## src/rtl/keypad_scanner.sv

```systemverilog
// keypad_scanner: 4x4 matrix keypad reader. Drives one column at a time, samples
// the synchronized rows once per dwell period, debounces a single closed key and
// hands its code to the consumer over a valid/ready handshake.
// Optional feature: define KEY_REPEAT_EN to re-emit a held key after REPEAT_DELAY
// sample points and then every REPEAT_RATE sample points.
//
// state    | meaning
// SCAN     | rotating columns, looking for exactly one closed row
// DEBOUNCE | column frozen, counting samples that match the captured row
// HELD     | key accepted; waiting for an all-open sample (repeating if enabled)
// RELEASE  | counting all-open samples before the scan resumes
module keypad_scanner #(
  parameter int SCAN_DIV     = 4,
  parameter int DEBOUNCE_CNT = 3,
  parameter int REPEAT_DELAY = 8,
  parameter int REPEAT_RATE  = 4
) (
  input  logic       clk,
  input  logic       reset,
  input  logic [3:0] row,
  output logic [3:0] col,
  output logic [3:0] key_code,
  output logic       key_valid,
  input  logic       key_ready,
  output logic       overrun
);

  typedef enum logic [1:0] {SCAN = 2'd0, DEBOUNCE = 2'd1, HELD = 2'd2, RELEASE = 2'd3} state_t;

  localparam int DW = $clog2(SCAN_DIV);
  localparam int CW = $clog2(DEBOUNCE_CNT + 1);
  localparam logic [DW-1:0] DWELL_LAST = DW'(SCAN_DIV - 1);
  localparam logic [CW-1:0] CNT_LAST   = CW'(DEBOUNCE_CNT - 1);
  // With a single required sample the key is accepted (and released) on the first hit.
  localparam bit ACCEPT_ON_FIRST = (DEBOUNCE_CNT == 1);

  // Reject parameter sets the scan timing cannot support.
  if (SCAN_DIV < 3 || DEBOUNCE_CNT < 1 || REPEAT_RATE < 1 || REPEAT_RATE > REPEAT_DELAY) begin : g_param_check
    $error("keypad_scanner: illegal parameter set");
  end

  state_t        state, state_nx;
  logic [3:0]    row_meta, sample;
  logic [DW-1:0] dwell;
  logic [1:0]    col_idx;
  logic [3:0]    cap_row, cap_code;
  logic [CW-1:0] db_cnt;
  logic [1:0]    row_idx;
  logic [3:0]    emit_code;
  logic          sample_pt, one_hot, zero, handshake;
  logic          adv_col, capture, cnt_load, cnt_inc, emit;

`ifdef KEY_REPEAT_EN
  localparam int RW = $clog2(REPEAT_DELAY + 1);
  localparam logic [RW-1:0] REP_LAST   = RW'(REPEAT_DELAY - 1);
  localparam logic [RW-1:0] REP_RELOAD = RW'(REPEAT_DELAY - REPEAT_RATE);
  logic [RW-1:0] rep_cnt;
  logic          rep_hit;
`endif

  assign sample_pt = (dwell == DWELL_LAST);
  assign one_hot   = $onehot(sample);
  assign zero      = (sample == 4'd0);
  assign handshake = key_valid && key_ready;
  assign col       = 4'b0001 << col_idx;
  // In SCAN with single-sample acceptance the key is emitted in the capture cycle.
  assign emit_code = (state == SCAN) ? {row_idx, col_idx} : cap_code;

  // Encode the single set bit of the sample into a row index.
  always_comb begin
    row_idx = 2'd0;
    for (int i = 0; i < 4; i++) begin
      if (sample[i]) row_idx = 2'(i);
    end
  end

  // State register.
  always_ff @(posedge clk) begin
    if (reset) state <= SCAN;
    else       state <= state_nx;
  end

  // Next-state decisions, taken only at dwell-end sample points.
  always_comb begin
    state_nx = state;
    if (sample_pt) begin
      case (state)
        SCAN: begin
          if (one_hot) state_nx = ACCEPT_ON_FIRST ? HELD : DEBOUNCE;
        end
        DEBOUNCE: begin
          if (sample != cap_row)       state_nx = SCAN;
          else if (db_cnt == CNT_LAST) state_nx = HELD;
        end
        HELD: begin
          if (zero) state_nx = ACCEPT_ON_FIRST ? SCAN : RELEASE;
        end
        RELEASE: begin
          if (!zero)                   state_nx = HELD;
          else if (db_cnt == CNT_LAST) state_nx = SCAN;
        end
        default: state_nx = SCAN;
      endcase
    end
  end

  // Datapath controls derived from the state and the current sample.
  always_comb begin
    adv_col  = 1'b0;
    capture  = 1'b0;
    cnt_load = 1'b0;
    cnt_inc  = 1'b0;
    emit     = 1'b0;
    if (sample_pt) begin
      case (state)
        SCAN: begin
          if (one_hot) begin
            capture  = 1'b1;
            cnt_load = 1'b1;
            emit     = ACCEPT_ON_FIRST;
          end else begin
            adv_col = 1'b1;
          end
        end
        DEBOUNCE: begin
          if (sample == cap_row) begin
            cnt_inc = 1'b1;
            emit    = (db_cnt == CNT_LAST);
          end else begin
            adv_col = 1'b1;
          end
        end
        HELD: begin
          if (zero) begin
            cnt_load = 1'b1;
            adv_col  = ACCEPT_ON_FIRST;
          end
        end
        RELEASE: begin
          if (zero) begin
            cnt_inc = 1'b1;
            adv_col = (db_cnt == CNT_LAST);
          end
        end
        default: ;
      endcase
    end
`ifdef KEY_REPEAT_EN
    if (rep_hit) emit = 1'b1;
`endif
  end

`ifdef KEY_REPEAT_EN
  assign rep_hit = (state == HELD) && sample_pt && !zero && (rep_cnt == REP_LAST);

  // Repeat counter: counts held sample points; after the first repeat it is reloaded
  // so the following hits come every REPEAT_RATE sample points. Idle outside HELD.
  always_ff @(posedge clk) begin
    if (reset || state != HELD) rep_cnt <= '0;
    else if (sample_pt && !zero) rep_cnt <= rep_hit ? REP_RELOAD : rep_cnt + RW'(1);
  end
`endif

  // Synchronizer, dwell timer, column index, debounce count and key output register.
  always_ff @(posedge clk) begin
    if (reset) begin
      row_meta  <= '0;
      sample    <= '0;
      dwell     <= '0;
      col_idx   <= '0;
      cap_row   <= '0;
      cap_code  <= '0;
      db_cnt    <= '0;
      key_code  <= '0;
      key_valid <= 1'b0;
      overrun   <= 1'b0;
    end else begin
      row_meta <= row;
      sample   <= row_meta;
      dwell    <= sample_pt ? '0 : dwell + DW'(1);
      if (adv_col) col_idx <= col_idx + 2'd1;
      if (capture) begin
        cap_row  <= sample;
        cap_code <= {row_idx, col_idx};
      end
      if (cnt_load)     db_cnt <= CW'(1);
      else if (cnt_inc) db_cnt <= db_cnt + CW'(1);
      // A new key may replace the pending one only when it is being consumed now.
      if (emit) begin
        if (!key_valid || key_ready) begin
          key_code  <= emit_code;
          key_valid <= 1'b1;
        end else begin
          overrun <= 1'b1;
        end
      end else if (handshake) begin
        key_valid <= 1'b0;
      end
    end
  end

endmodule

```

## config.mk

```make
export PLATFORM = asap7
export DESIGN_NAME = keypad_scanner
export DESIGN_NICKNAME = d
export VERILOG_FILES = /design/src/rtl/keypad_scanner.sv
export SDC_FILE = /design/constraint.sdc
export NUM_CORES = 1
export LEC_CHECK = 0
export BUFFER_PORTS_ARGS = -buffer_cell BUFx2_ASAP7_75t_R
export CAP_MARGIN = 10
export CORE_MARGIN = 1
export CORE_UTILIZATION = 63
export CORNER = TC
export DETAILED_ROUTE_END_ITERATION = 6
export PLACE_DENSITY_LB_ADDON = 0.12
export SKIP_LAST_GASP = 1
export SYNTH_ARGS = -nofsm -noshare
export SYNTH_HDL_FRONTEND = slang
export SYNTH_SLANG_ARGS = --single-unit
```

## constraint.sdc

```tcl
# times in ps, capacitances in fF
create_clock -name clk -period 530 [get_ports clk]
set_input_delay 26.5 -clock clk [delete_from_list [all_inputs] [get_ports clk]]
set_output_delay 26.5 -clock clk [all_outputs]
set_load 1 [all_outputs]
```

==> results.txt, run 1 <==
----------------------------------------------------
[Outcome]
  Result of the run ... finished, final reports clean

[Power]
  Overall power of the completed layout ... approximately 0.12 mW
  Power density over the cells ... around 5000 mW/mm²
  IR Drop Worst-Case VDD ... between 4 and 5 mV
  Static leakage ... approximately 22 nW

[Detailed routing]
  Via density per instance ... about 6.3
  Routed M4 length ... approximately 43 µm
  Number of remaining DRC errors ... 0
  WL per Instance ... 1.50 µm
  Vias after detailed routing ... 1427
  Drt pass-1 iters ... 3
  Number of antenna-violating nets in the routed design ... 0
  Detailed-routing wirelength on M2 ... around 130 µm
  M3 wire len ... around 160 µm
  Iteration-0 DRC Markers ... 38
  Routed wire length ... ~340 µm

[Clocking]
  Clock buffers created by TritonCTS ... 5
  Total setup buffers inserted after CTS ... 0
  Clock latency of the later-clocked register in the worst-skew pair ... a little over 50 ps
  Resize count post-CTS ... 0
  Register clock-pin slew on the reported worst setup and hold paths ... about 31 ps
  CTS Buffer Depth ... 2
  Root Buffer ... BUFx2_ASAP7_75t_R
  Sink count of the clock tree ... 30
  Clock H-tree levels ... 2
  TritonCTS clock tree ... built
  Count of hold-fix buffers inserted at cts ... 4

[Timing]
  Slew at the pin with the worst max-slew slack ... 107 ps
  Rel. slew slack ... 66.5%
  Sum Neg Setup Slack ... 0 ps
  Clk_skew ... just over 5 ps
  Setup repair after global routing missed its margin ... no
  Number of hold-slack violations in the final timing report ... 0
  Number of pins with negative max-slew slack in the final report ... 0
  Setup violators final ... 0
  Time the worst path needs with I/O delays and setup ... between 200 and 300 ps
  Final clock period utilization by the worst path ... between 50% and 60%
  Highest attainable clock frequency ... ~3.4 GHz

[Logic synthesis]
  Top cell type's share of synthesized area ... about two fifths
  Distinct cells, synth ... 38
  Yosys top cell by area ... DFFHQNx1_ASAP7_75t_R
  Most frequently used flop master after synthesis ... DFFHQNx1_ASAP7_75t_R
  Sequential area share after synthesis ... between 30% and 40%
  Yosys reg bits ... 30
  Leading post-synthesis cells by cell area ... DFFHQNx1_ASAP7_75t_R (39%), OA211x2_ASAP7_75t_R (6.3%), AND2x2_ASAP7_75t_R (5.1%)
  Syn_area_per_cell ... 0.137 µm²
  Proportion of synthesized flip-flops having asynchronous set or reset ... 0%
  Post-synthesis cell count ... between 150 and 200
  Mapped cell area ... around 22 µm²
  Most used standard cells in the synthesized netlist ... DFFHQNx1_ASAP7_75t_R (30), INVx1_ASAP7_75t_R (20), AND2x2_ASAP7_75t_R (13), OA211x2_ASAP7_75t_R (12), AO21x1_ASAP7_75t_R (10)
  Most common cell in the netlist ... DFFHQNx1_ASAP7_75t_R
  Net count after synthesis ... ~170
  Number of synthesis warnings ... 1

[Floorplan]
  Number of primary I/O pins ... 17
  Die width ... just under 8 µm
  Initial Util ... roughly two thirds
  Area of the core ... ~33 µm²
  Number of cell rows ... 21
  Area of the die ... approximately 63 µm²
  Height of the chip ... between 7 and 8 µm

[Worst setup path]
  CP Buf/Inv Count ... 1
  Slowest-stage cell, CP ... DFFHQNx1_ASAP7_75t_R
  Cells traversed along the worst timing path ... INVx1, AO222x2, OR3x2, OA22x2, XOR2x2, OA21x2
  Type of the setup path with the least slack ... flop to flop
  Data arrival time of the worst path ... about 340 ps
  Worst setup EP type ... flop
  Startpoint Class ... flop
  Top cell family by delay on the critical path ... compound AO/OA/AOI/OAI gates
  Highest fanout seen on the critical path ... 9
  CP peak stage delay ... 86 ps
  Worst endpoint required time ... 568 ps

[Finish]
  Total area of multi-input combinational cells ... ~12 µm²
  Layout cell share with drive strength beyond 1 ... between 40% and 50%
  Area Overhead vs Synth ... 11.6%
  Final core utilization ... between 70% and 80%
  Inserted Diodes ... 0
  Number of inserted filler cells in the final layout ... 175
  Register Area ... between 8 and 9 µm²
  Number of nets in the finished design ... about 190

[Flow run]
  Max-capacitance violation count ... 0

[Global routing]
  Pin count of the biggest net entering global routing ... 18
  Wire length of the first global-routing pass ... between 500 and 600 µm
  Gr ovfl total ... 0
  GRT Overall Usage ... around 7.4%
  Vias in the first global route ... 1339

[Place]
  Gpl congestion ... about 0.51
  Number of buffer cells added on primary ports ... 16
  Placed wire-length estimate ... around 250 µm

[Min path]
  Worst Hold Class ... input pin to flop

----------------------------------------------------
==> per-layer routing <==
| layer | vias to the layer above | part of all wire (%) | GRT usage, % |
|---|---|---|---|
| M2 | 744 | 39 | 15.5 |
| M4 | 7 | 13 | 3.96 |
| M1 | 596 | - | - |
| M3 | 80 | 46 | 14.9 |
| M7 | - | 0 | 0 |
| M6 | 0 | 0 | 0 |
| M5 | 0 | 1.5 | 2.12 |
==> state kept, by name (all words and copies together) (netlist names) <==
name	flops
db_cnt	2
cap_row	4
sample	4
row_meta	4
key_valid	1
state	2
col_idx	2
overrun	1
cap_code	4
key_code	4
dwell	2
==> final timing paths <==
kind          startpoint   endpoint  slack (ps)  cells after the start
min            key_ready    overrun           3                      3
min reg2reg  row_meta[2]  sample[2]          44                      1
max            sample[1]  db_cnt[0]         232                      6
max reg2reg    sample[1]  db_cnt[0]         232                      6
==> power breakdown <==
group          internal [mW]  switching, mW  total, mW  leakage, nW
clock network         0.0145         0.0235     0.0380        0.631
logic                0.00755        0.00714     0.0147         15.1
registers             0.0689        0.00264     0.0715         6.65
==> cell type report <==
cell class              count  share of cell area [%]
clock buffers               6                    1.94
clock inverters             2                   0.587
inverters                  21                    3.76
multi-input cells         104                    47.7
flip-flops and latches     30                    35.2
well taps                  42                    4.93
repair buffers             20                    5.87
==> worst min-delay path, stage by stage <==
cell and delay [ps]:
BUFx2_ASAP7_75t_R 16, OR3x1_ASAP7_75t_R 17, AOI21x1_ASAP7_75t_R 9
==> per-stage QoR <==
step | setup slack (ps) | hold WS (ps) | cell area, µm² | instances
3_5_place_dp | 236 | 49.2 | 23.9 | 213
5_1_grt | 227 | 0.782 | 24.8 | 225
6_report | 232 | 3.06 | 24.8 | 225
4_1_cts | 234 | 2.01 | 24.8 | 225
2_1_floorplan | 257 | 22.2 | 22.3 | 162
3_3_place_gp | 240 | 49.1 | 23.9 | 213
==> cell usage in the layout (no fill, tap or decap), types with 2 or more instances in the layout <==
cell type              n
OR2x2_ASAP7_75t_R      3
INVx1_ASAP7_75t_R     20
AND2x2_ASAP7_75t_R    13
BUFx2_ASAP7_75t_R     25
XOR2x2_ASAP7_75t_R     3
INVx3_ASAP7_75t_R      2
NOR2x1_ASAP7_75t_R     7
AND3x1_ASAP7_75t_R     4
AO21x1_ASAP7_75t_R    10
OA211x2_ASAP7_75t_R   12
OR3x1_ASAP7_75t_R      7
AOI211x1_ASAP7_75t_R   6
OA21x2_ASAP7_75t_R     7
AOI21x1_ASAP7_75t_R    2
DFFHQNx1_ASAP7_75t_R  30
AND4x1_ASAP7_75t_R     2
NAND2x1_ASAP7_75t_R    7
OAI21x1_ASAP7_75t_R    2
==> logic make-up after synthesis <==
kind of cell,after synthesis,synth area share (%)
AOI/OAI and AO/OA,47,27.1
and+or+nand+nor,51,21.7
buffers and inverters,28,7.47
xor gates and xnor gates,6,4.45
DFF,30,39.3
No activity file was read; power rests on OpenSTA's default activity.
==> run 2, diff against run 1 <==
--- a/config.mk
+++ b/config.mk
@@ -5,10 +5,11 @@
 export SDC_FILE = /design/constraint.sdc
 export NUM_CORES = 1
 export LEC_CHECK = 0
+export ABC_AREA = 1
 export BUFFER_PORTS_ARGS = -buffer_cell BUFx2_ASAP7_75t_R
 export CAP_MARGIN = 10
 export CORE_MARGIN = 1
-export CORE_UTILIZATION = 63
+export CORE_UTILIZATION = 59
 export CORNER = TC
 export DETAILED_ROUTE_END_ITERATION = 6
 export PLACE_DENSITY_LB_ADDON = 0.12
==> constraint.sdc (replaced) <==
# times in ps, capacitances in fF
create_clock -name clk -period 300 [get_ports clk]
set_input_delay 15 -clock clk [delete_from_list [all_inputs] [get_ports clk]]
set_output_delay 15 -clock clk [all_outputs]
set_load 1 [all_outputs]
==> run 2 against run 1 <==
  * Global-route usage fell by 0.62 points
  * Worst setup slack got worse by 190 ps
  * Via count is 1.1% lower
  * Clock power up 110%
  * Sequential share of layout area is 2.2 points lower
  * Design area rose by 6.7%
  * Clock skew down 1.4 ps
  * Largest power group unchanged
==> results.txt, run 2 <==
----------------------------------------------------
[Min path]
  Worst Hold Class ... input pin to flop
  Number of cells on the worst hold path ... 4

[Worst setup path]
  Worst setup EP type ... flop
  Data arrival time of the worst path ... between 300 and 400 ps
  CP peak stage delay ... approximately 75 ps
  Cell count of the worst reg-to-reg path ... 5
  Slowest-stage cell, CP ... DFFHQNx1_ASAP7_75t_R
  Worst endpoint required time ... approximately 340 ps
  Cells traversed along the worst timing path ... NAND2x1, NOR2x1, OAI21x1, OR2x2, OA21x2
  Type of the setup path with the least slack ... flop to flop
  Number of gates on the worst path with buffers counted ... 5
  CP Buf/Inv Count ... 0
  Highest fanout seen on the critical path ... 16
  Top cell family by delay on the critical path ... simple AND/OR/NAND/NOR gates
  Startpoint Class ... flop

[Power]
  Static leakage ... around 24 nW
  Overall power of the completed layout ... 0.236 mW
  Power density over the cells ... a little under 9000 mW/mm²
  IR Drop Worst-Case VDD ... around 3.5 mV

[Finish]
  Final Non-Filler Cells ... 250
  Inserted Diodes ... 0
  Highest-count cells in the layout ignoring fill and taps ... DFFHQNx1_ASAP7_75t_R (30), BUFx2_ASAP7_75t_R (30), NOR2x1_ASAP7_75t_R (24)
  Layout cell share with drive strength beyond 1 ... a little under a third
  Final std cell area, no fill ... about 27 µm²
  Area Overhead vs Synth ... 11.8%
  Number of inserted filler cells in the final layout ... ~210
  Number of nets in the finished design ... 210

[Detailed routing]
  Vias after detailed routing ... roughly 1400
  WL per Instance ... around 1.3 µm
  Via density per instance ... between 5 and 6
  Drt pass-1 iters ... 2
  Number of antenna-violating nets in the routed design ... 0
  Iteration-0 DRC Markers ... 22
  Routed wire length ... approximately 340 µm
  Number of remaining DRC errors ... 0

[Logic synthesis]
  Number of synthesis warnings ... 1
  Mapped cell area ... ~24 µm²
  Most common cell in the netlist ... DFFHQNx1_ASAP7_75t_R
  Top cell type's share of synthesized area ... between 30% and 40%
  Sequential area share after synthesis ... 36.9%
  Yosys top cell by area ... DFFHQNx1_ASAP7_75t_R
  Most frequently used flop master after synthesis ... DFFHQNx1_ASAP7_75t_R
  Distinct cells, synth ... 27
  Net count after synthesis ... 186
  Leading post-synthesis cells by cell area ... DFFHQNx1_ASAP7_75t_R (37%), AOI21x1_ASAP7_75t_R (11%), NOR2x1_ASAP7_75t_R (8.9%)
  Most used standard cells in the synthesized netlist ... DFFHQNx1_ASAP7_75t_R (30), NOR2x1_ASAP7_75t_R (24), AOI21x1_ASAP7_75t_R (23), INVx1_ASAP7_75t_R (22)
  Yosys reg bits ... 30
  Proportion of synthesized flip-flops having asynchronous set or reset ... 0%
  Post-synthesis cell count ... around 180
  Syn_area_per_cell ... 0.133 µm²

[Floorplan]
  Area of the core ... between 30 and 40 µm²
  Number of cell rows ... 23
  Initial Util ... approximately three fifths
  Area of the die ... about 70 µm²
  Height of the chip ... between 8 and 9 µm
  Die width ... approximately 8.3 µm
  Number of primary I/O pins ... 17

[Timing]
  Sum Neg Setup Slack ... 0 ps
  Setup ws final ... roughly 37 ps
  Number of pins with negative max-slew slack in the final report ... 0
  Slew at the pin with the worst max-slew slack ... about 130 ps
  Time the worst path needs with I/O delays and setup ... roughly 260 ps
  Clk_skew ... 3.74 ps
  Final clock period utilization by the worst path ... 87.6%
  Setup repair after global routing missed its margin ... no
  Rel. slew slack ... ~60%
  Number of hold-slack violations in the final timing report ... 0
  Setup violators final ... 0
  Highest attainable clock frequency ... ~3.8 GHz

[Place]
  Standard cell area after detailed placement ... between 20 and 30 µm²
  Gpl congestion ... between 0.5 and 0.6
  Dpl ws ... ~40 ps
  Placed wire-length estimate ... around 270 µm
  Number of buffer cells added on primary ports ... 16
  Cell count after placement ... 234

[Global routing]
  M4 routing resource usage after global routing ... under 10%
  Most used routing layer ... M3
  Wire length of the first global-routing pass ... 591 µm
  M2 GRT Util ... approximately an eighth
  Gr ovfl total ... 0
  Vias in the first global route ... 1476
  GRT Overall Usage ... approximately 6.8%
  Global-route track usage on M3 ... 14.6%
  Pin count of the biggest net entering global routing ... 22

[Clocking]
  TritonCTS clock tree ... built
  Root Buffer ... BUFx2_ASAP7_75t_R
  Clock buffers created by TritonCTS ... 5
  CTS Buffer Depth ... 2
  Sink count of the clock tree ... 30
  Clock latency of the later-clocked register in the worst-skew pair ... 50 ps
  Register clock-pin slew on the reported worst setup and hold paths ... roughly 28 ps
  Clock H-tree levels ... 2

[Flow run]
  Max-capacitance violation count ... 0

[Outcome]
  Result of the run ... finished, final reports clean

----------------------------------------------------
run 2: cell type report:
cell class	count	area, µm²	area share, %
Multi-Input combinational cell	117	12.8	48.2
Inverter	25	1.15	4.34
Tap cell	46	1.34	5.06
Timing Repair Buffer	24	1.75	6.60
Sequential cell	30	8.75	33.0
Clock buffer	8	0.758	2.86
run 2: kinds of logic (layout without fill, tap and decap cells):
group / Yosys count / count (layout) / synth area share, %
compound gates: 53 / 53 / 24.6
xor+xnor: 6 / 6 / 4.24
buf+inv: 32 / 57 / 9.28
flops: 30 / 30 / 36.9
simple gates: 58 / 58 / 25.0
run 2: report_power, final:
part | internal, mW | total, mW | switching (mW)
clock network | 0.0400 | 0.0799 | 0.0398
logic | 0.0131 | 0.0295 | 0.0164
registers | 0.122 | 0.126 | 0.00399
run 2: worst paths after layout:
| path | startpoint | endpoint | slack [ps] |
|---|---|---|---|
| hold / removal | key_ready | key_code[3] | 12 |
| hold reg to reg | row_meta[0] | sample[0] | 48 |
| setup reg to reg | sample[2] | cap_code[2] | 37 |
| setup / recovery | sample[2] | cap_code[2] | 37 |
run 2: worst min-delay path: cells and delay by family:
kind	cells	cell delay, ps
buf+inv	1	14
simple gates	1	21
compound gates	2	28
run 2: layer usage:
metal  up-vias  wire (µm)
M1         612          -
M2         738        124
M3          50        176
M4          12         25
M5           0         10
M6           0          0
M7           -          0
run 2: repair_timing:
item | 4_1_cts | 5_1_grt
endpoints found under the hold margin | 4 | 0
setup buffers | 0 | 0
gates resized for setup | 0 | 0
hold buffers | 8 | 0
run 2: per-stage QoR:
step	hold WS [ps]	utilization (%)
after CTS	11.1	68.2
after global placement	38.9	64.7
after floorplan	22.1	-
after detailed placement	39.1	64.7
final	11.8	68.2
after global routing	10.3	68.2
==> run 3, diff against run 2 <==
--- a/config.mk
+++ b/config.mk
@@ -8,8 +8,10 @@
 export ABC_AREA = 1
 export BUFFER_PORTS_ARGS = -buffer_cell BUFx2_ASAP7_75t_R
 export CAP_MARGIN = 10
+export CELL_PAD_IN_SITES_DETAIL_PLACEMENT = 0
+export CELL_PAD_IN_SITES_GLOBAL_PLACEMENT = 1
 export CORE_MARGIN = 1
-export CORE_UTILIZATION = 59
+export CORE_UTILIZATION = 47
 export CORNER = TC
 export DETAILED_ROUTE_END_ITERATION = 6
 export PLACE_DENSITY_LB_ADDON = 0.12
==> run 3 against run 2 <==
  * Global-route usage decreased by 1.1 points
  * Sequential power hardly changed
  * Fmax barely moved
  * Critical endpoint is now cap_code[1]
  * Non-clock buffer count unchanged
  * Largest power group unchanged
  * Highest routed layer unchanged
  * Via count grew 0.21%
  * Clock power shrank 24%
  * Sequential cell count unchanged
==> results.txt, run 3 (synthesis gave the netlist of run 2 again) <==
----------------------------------------------------
[Worst setup path]
  Setup slack, reg-to-reg ... 37 ps
  CP peak stage delay ... between 70 and 80 ps
  Cell count of the worst reg-to-reg path ... 5
  Critical Path Sink ... cap_code[1]
  Critical R2R Launch ... sample[2]
  Worst endpoint required time ... around 340 ps
  Terminus of the critical flop-to-flop path ... cap_code[1]
  Data arrival time of the worst path ... 300 ps
  Slowest-stage cell, CP ... DFFHQNx1_ASAP7_75t_R
  Startpoint Class ... flop
  Cells traversed along the worst timing path ... NAND2x1, NOR2x1, OAI21x1, OR2x2, OA21x2
  Type of the setup path with the least slack ... flop to flop
  Launch point of the critical path ... sample[2]
  Worst setup EP type ... flop
  Highest fanout seen on the critical path ... 16

[Detailed routing]
  Detailed-routing wirelength on M2 ... 143 µm
  Iteration-0 DRC Markers ... 7
  Number of remaining DRC errors ... 0
  Via density per instance ... 5.57
  Routed M4 length ... 27 µm
  WL per Instance ... around 1.3 µm
  Routed wire length ... between 300 and 400 µm
  Vias after detailed routing ... between 1000 and 1500
  M3 wire len ... around 150 µm
  Drt pass-1 iters ... 2
  Number of antenna-violating nets in the routed design ... 0

[Power]
  Internal Dissipation ... about 0.16 mW
  IR Drop Worst-Case VDD ... around 1.7 mV
  Combinational group share of total power ... between 10% and 20%
  Switching Power ... approximately 0.058 mW
  Power density over the cells ... slightly above 8000 mW/mm²
  Sequential power share ... between 50% and 60%
  Relative contribution of the clock network to total power ... about 28%
  Fraction of power spent switching nets ... a little over a quarter
  Overall power of the completed layout ... roughly 0.22 mW
  Static leakage ... ~23 nW

[Place]
  Dpl ws ... 38.8 ps
  Standard cell area after detailed placement ... 25.4 µm²
  Gpl congestion ... about 0.53
  Number of buffer cells added on primary ports ... 16
  Placed wire-length estimate ... between 200 and 300 µm

[Finish]
  Total area of multi-input combinational cells ... 12.8 µm²
  Final std cell area, no fill ... 26.4 µm²
  Register Area ... a little under 9 µm²
  Most common cell after layout, fill and taps aside ... DFFHQNx1_ASAP7_75t_R
  Highest-count cells in the layout ignoring fill and taps ... DFFHQNx1_ASAP7_75t_R (30), BUFx2_ASAP7_75t_R (29), NOR2x1_ASAP7_75t_R (24)
  Layout cell share with drive strength beyond 1 ... between 30% and 40%
  Number of nets in the finished design ... 210
  Area Overhead vs Synth ... 11.4%
  Number of inserted filler cells in the final layout ... between 200 and 300
  Inserted Diodes ... 0

[Floorplan]
  Area of the die ... roughly 83 µm²
  Die width ... between 9 and 10 µm
  Number of primary I/O pins ... 17
  Number of cell rows ... 26
  Area of the core ... 49.7 µm²
  Height of the chip ... slightly above 9 µm
  Initial Util ... roughly 48%

[Timing]
  Clk_skew ... between 3 and 4 ps
  Setup violators final ... 0
  Sum Neg Setup Slack ... 0 ps
  Rel. slew slack ... 60.1%
  Setup ws final ... about 37 ps
  Final clock period utilization by the worst path ... between 80% and 90%
  Highest attainable clock frequency ... around 3.8 GHz
  Slew at the pin with the worst max-slew slack ... 128 ps
  Time the worst path needs with I/O delays and setup ... 263 ps
  Number of hold-slack violations in the final timing report ... 0
  Setup repair after global routing missed its margin ... no
  Number of pins with negative max-slew slack in the final report ... 0

[Global routing]
  Vias in the first global route ... 1366
  Pin count of the biggest net entering global routing ... 22
  GRT Overall Usage ... ~5.8%
  Wire length of the first global-routing pass ... between 500 and 600 µm
  Gr ovfl total ... 0

[Clocking]
  Clock buffers created by TritonCTS ... 5
  Resize count post-CTS ... 0
  TritonCTS clock tree ... built
  Register clock-pin slew on the reported worst setup and hold paths ... between 20 and 30 ps
  Root Buffer ... BUFx2_ASAP7_75t_R
  Clock H-tree levels ... 2
  Sink count of the clock tree ... 30
  Clock latency of the later-clocked register in the worst-skew pair ... between 40 and 50 ps
  CTS Buffer Depth ... 2
  Total setup buffers inserted after CTS ... 0

[Outcome]
  Result of the run ... finished, final reports clean

[Min path]
  Worst Hold Class ... input pin to flop
  Number of cells on the worst hold path ... 4

[Flow run]
  Max-capacitance violation count ... 0

----------------------------------------------------
run 3: cell count changes in the layout (fill, tap and decap cells not counted):
cell | before | now
BUFx10_ASAP7_75t_R | 1 | 0
BUFx2_ASAP7_75t_R | 30 | 29
run 3: timing repair:
item,in CTS,in global routing
hold buffers,8,0
endpoints found under the setup margin,0,0
hold endpoints to repair,4,0
run 3: worst min-delay path by stage:
stage / startpoint / endpoint / slack (ps)
5_1_grt: key_ready / key_code[3] / 10
3_5_place_dp: row[3] / row_meta[3] / 39
4_1_cts: key_ready / key_code[2] / 11
3_3_place_gp: row[3] / row_meta[3] / 39
6_report: key_ready / key_code[2] / 11
2_1_floorplan: row[0] / row_meta[0] / 22
run 3: final cells by class:
cell class / count / share of cell area, %
Clock buffer: 6 / 1.82
Sequential cell: 30 / 33.1
Multi-Input combinational cell: 117 / 48.3
Timing Repair Buffer: 24 / 6.62
Tap cell: 52 / 5.74
Inverter: 25 / 4.36
run 3: metal layers:
layer,GRT usage [%],vias up,part of all wire [%]
M3,10.5,52,45
M1,-,609,-
M4,2.77,11,8.2
M6,0,0,0
M2,12.8,743,43
M5,2.26,0,3.3
M7,0,-,0
run 3: worst max-delay path, delay by kind of cell, from the launching register on:
kind,cells,cell delay (ps)
and+or+nand+nor,3,113
DFF,1,75
AOI/OAI and AO/OA,2,59
run 3: per-stage QoR:
stage	hold slack, ps	utilization, %	std cells
2_1_floorplan	22.1	-	179
3_3_place_gp	38.9	51.1	240
3_5_place_dp	39.0	51.1	240
4_1_cts	10.5	53.2	254
5_1_grt	9.67	53.2	254
6_report	11.1	53.2	254
run 3: power groups by stage:
stage | logic [mW] | registers [mW] | clock network, mW
floorplan | 0.0257 | 0.131 | 0
global placement | 0.0277 | 0.131 | 0
detailed placement | 0.0280 | 0.131 | 0
CTS | 0.0297 | 0.126 | 0.0625
global route | 0.0310 | 0.126 | 0.0671
finish | 0.0294 | 0.126 | 0.0609
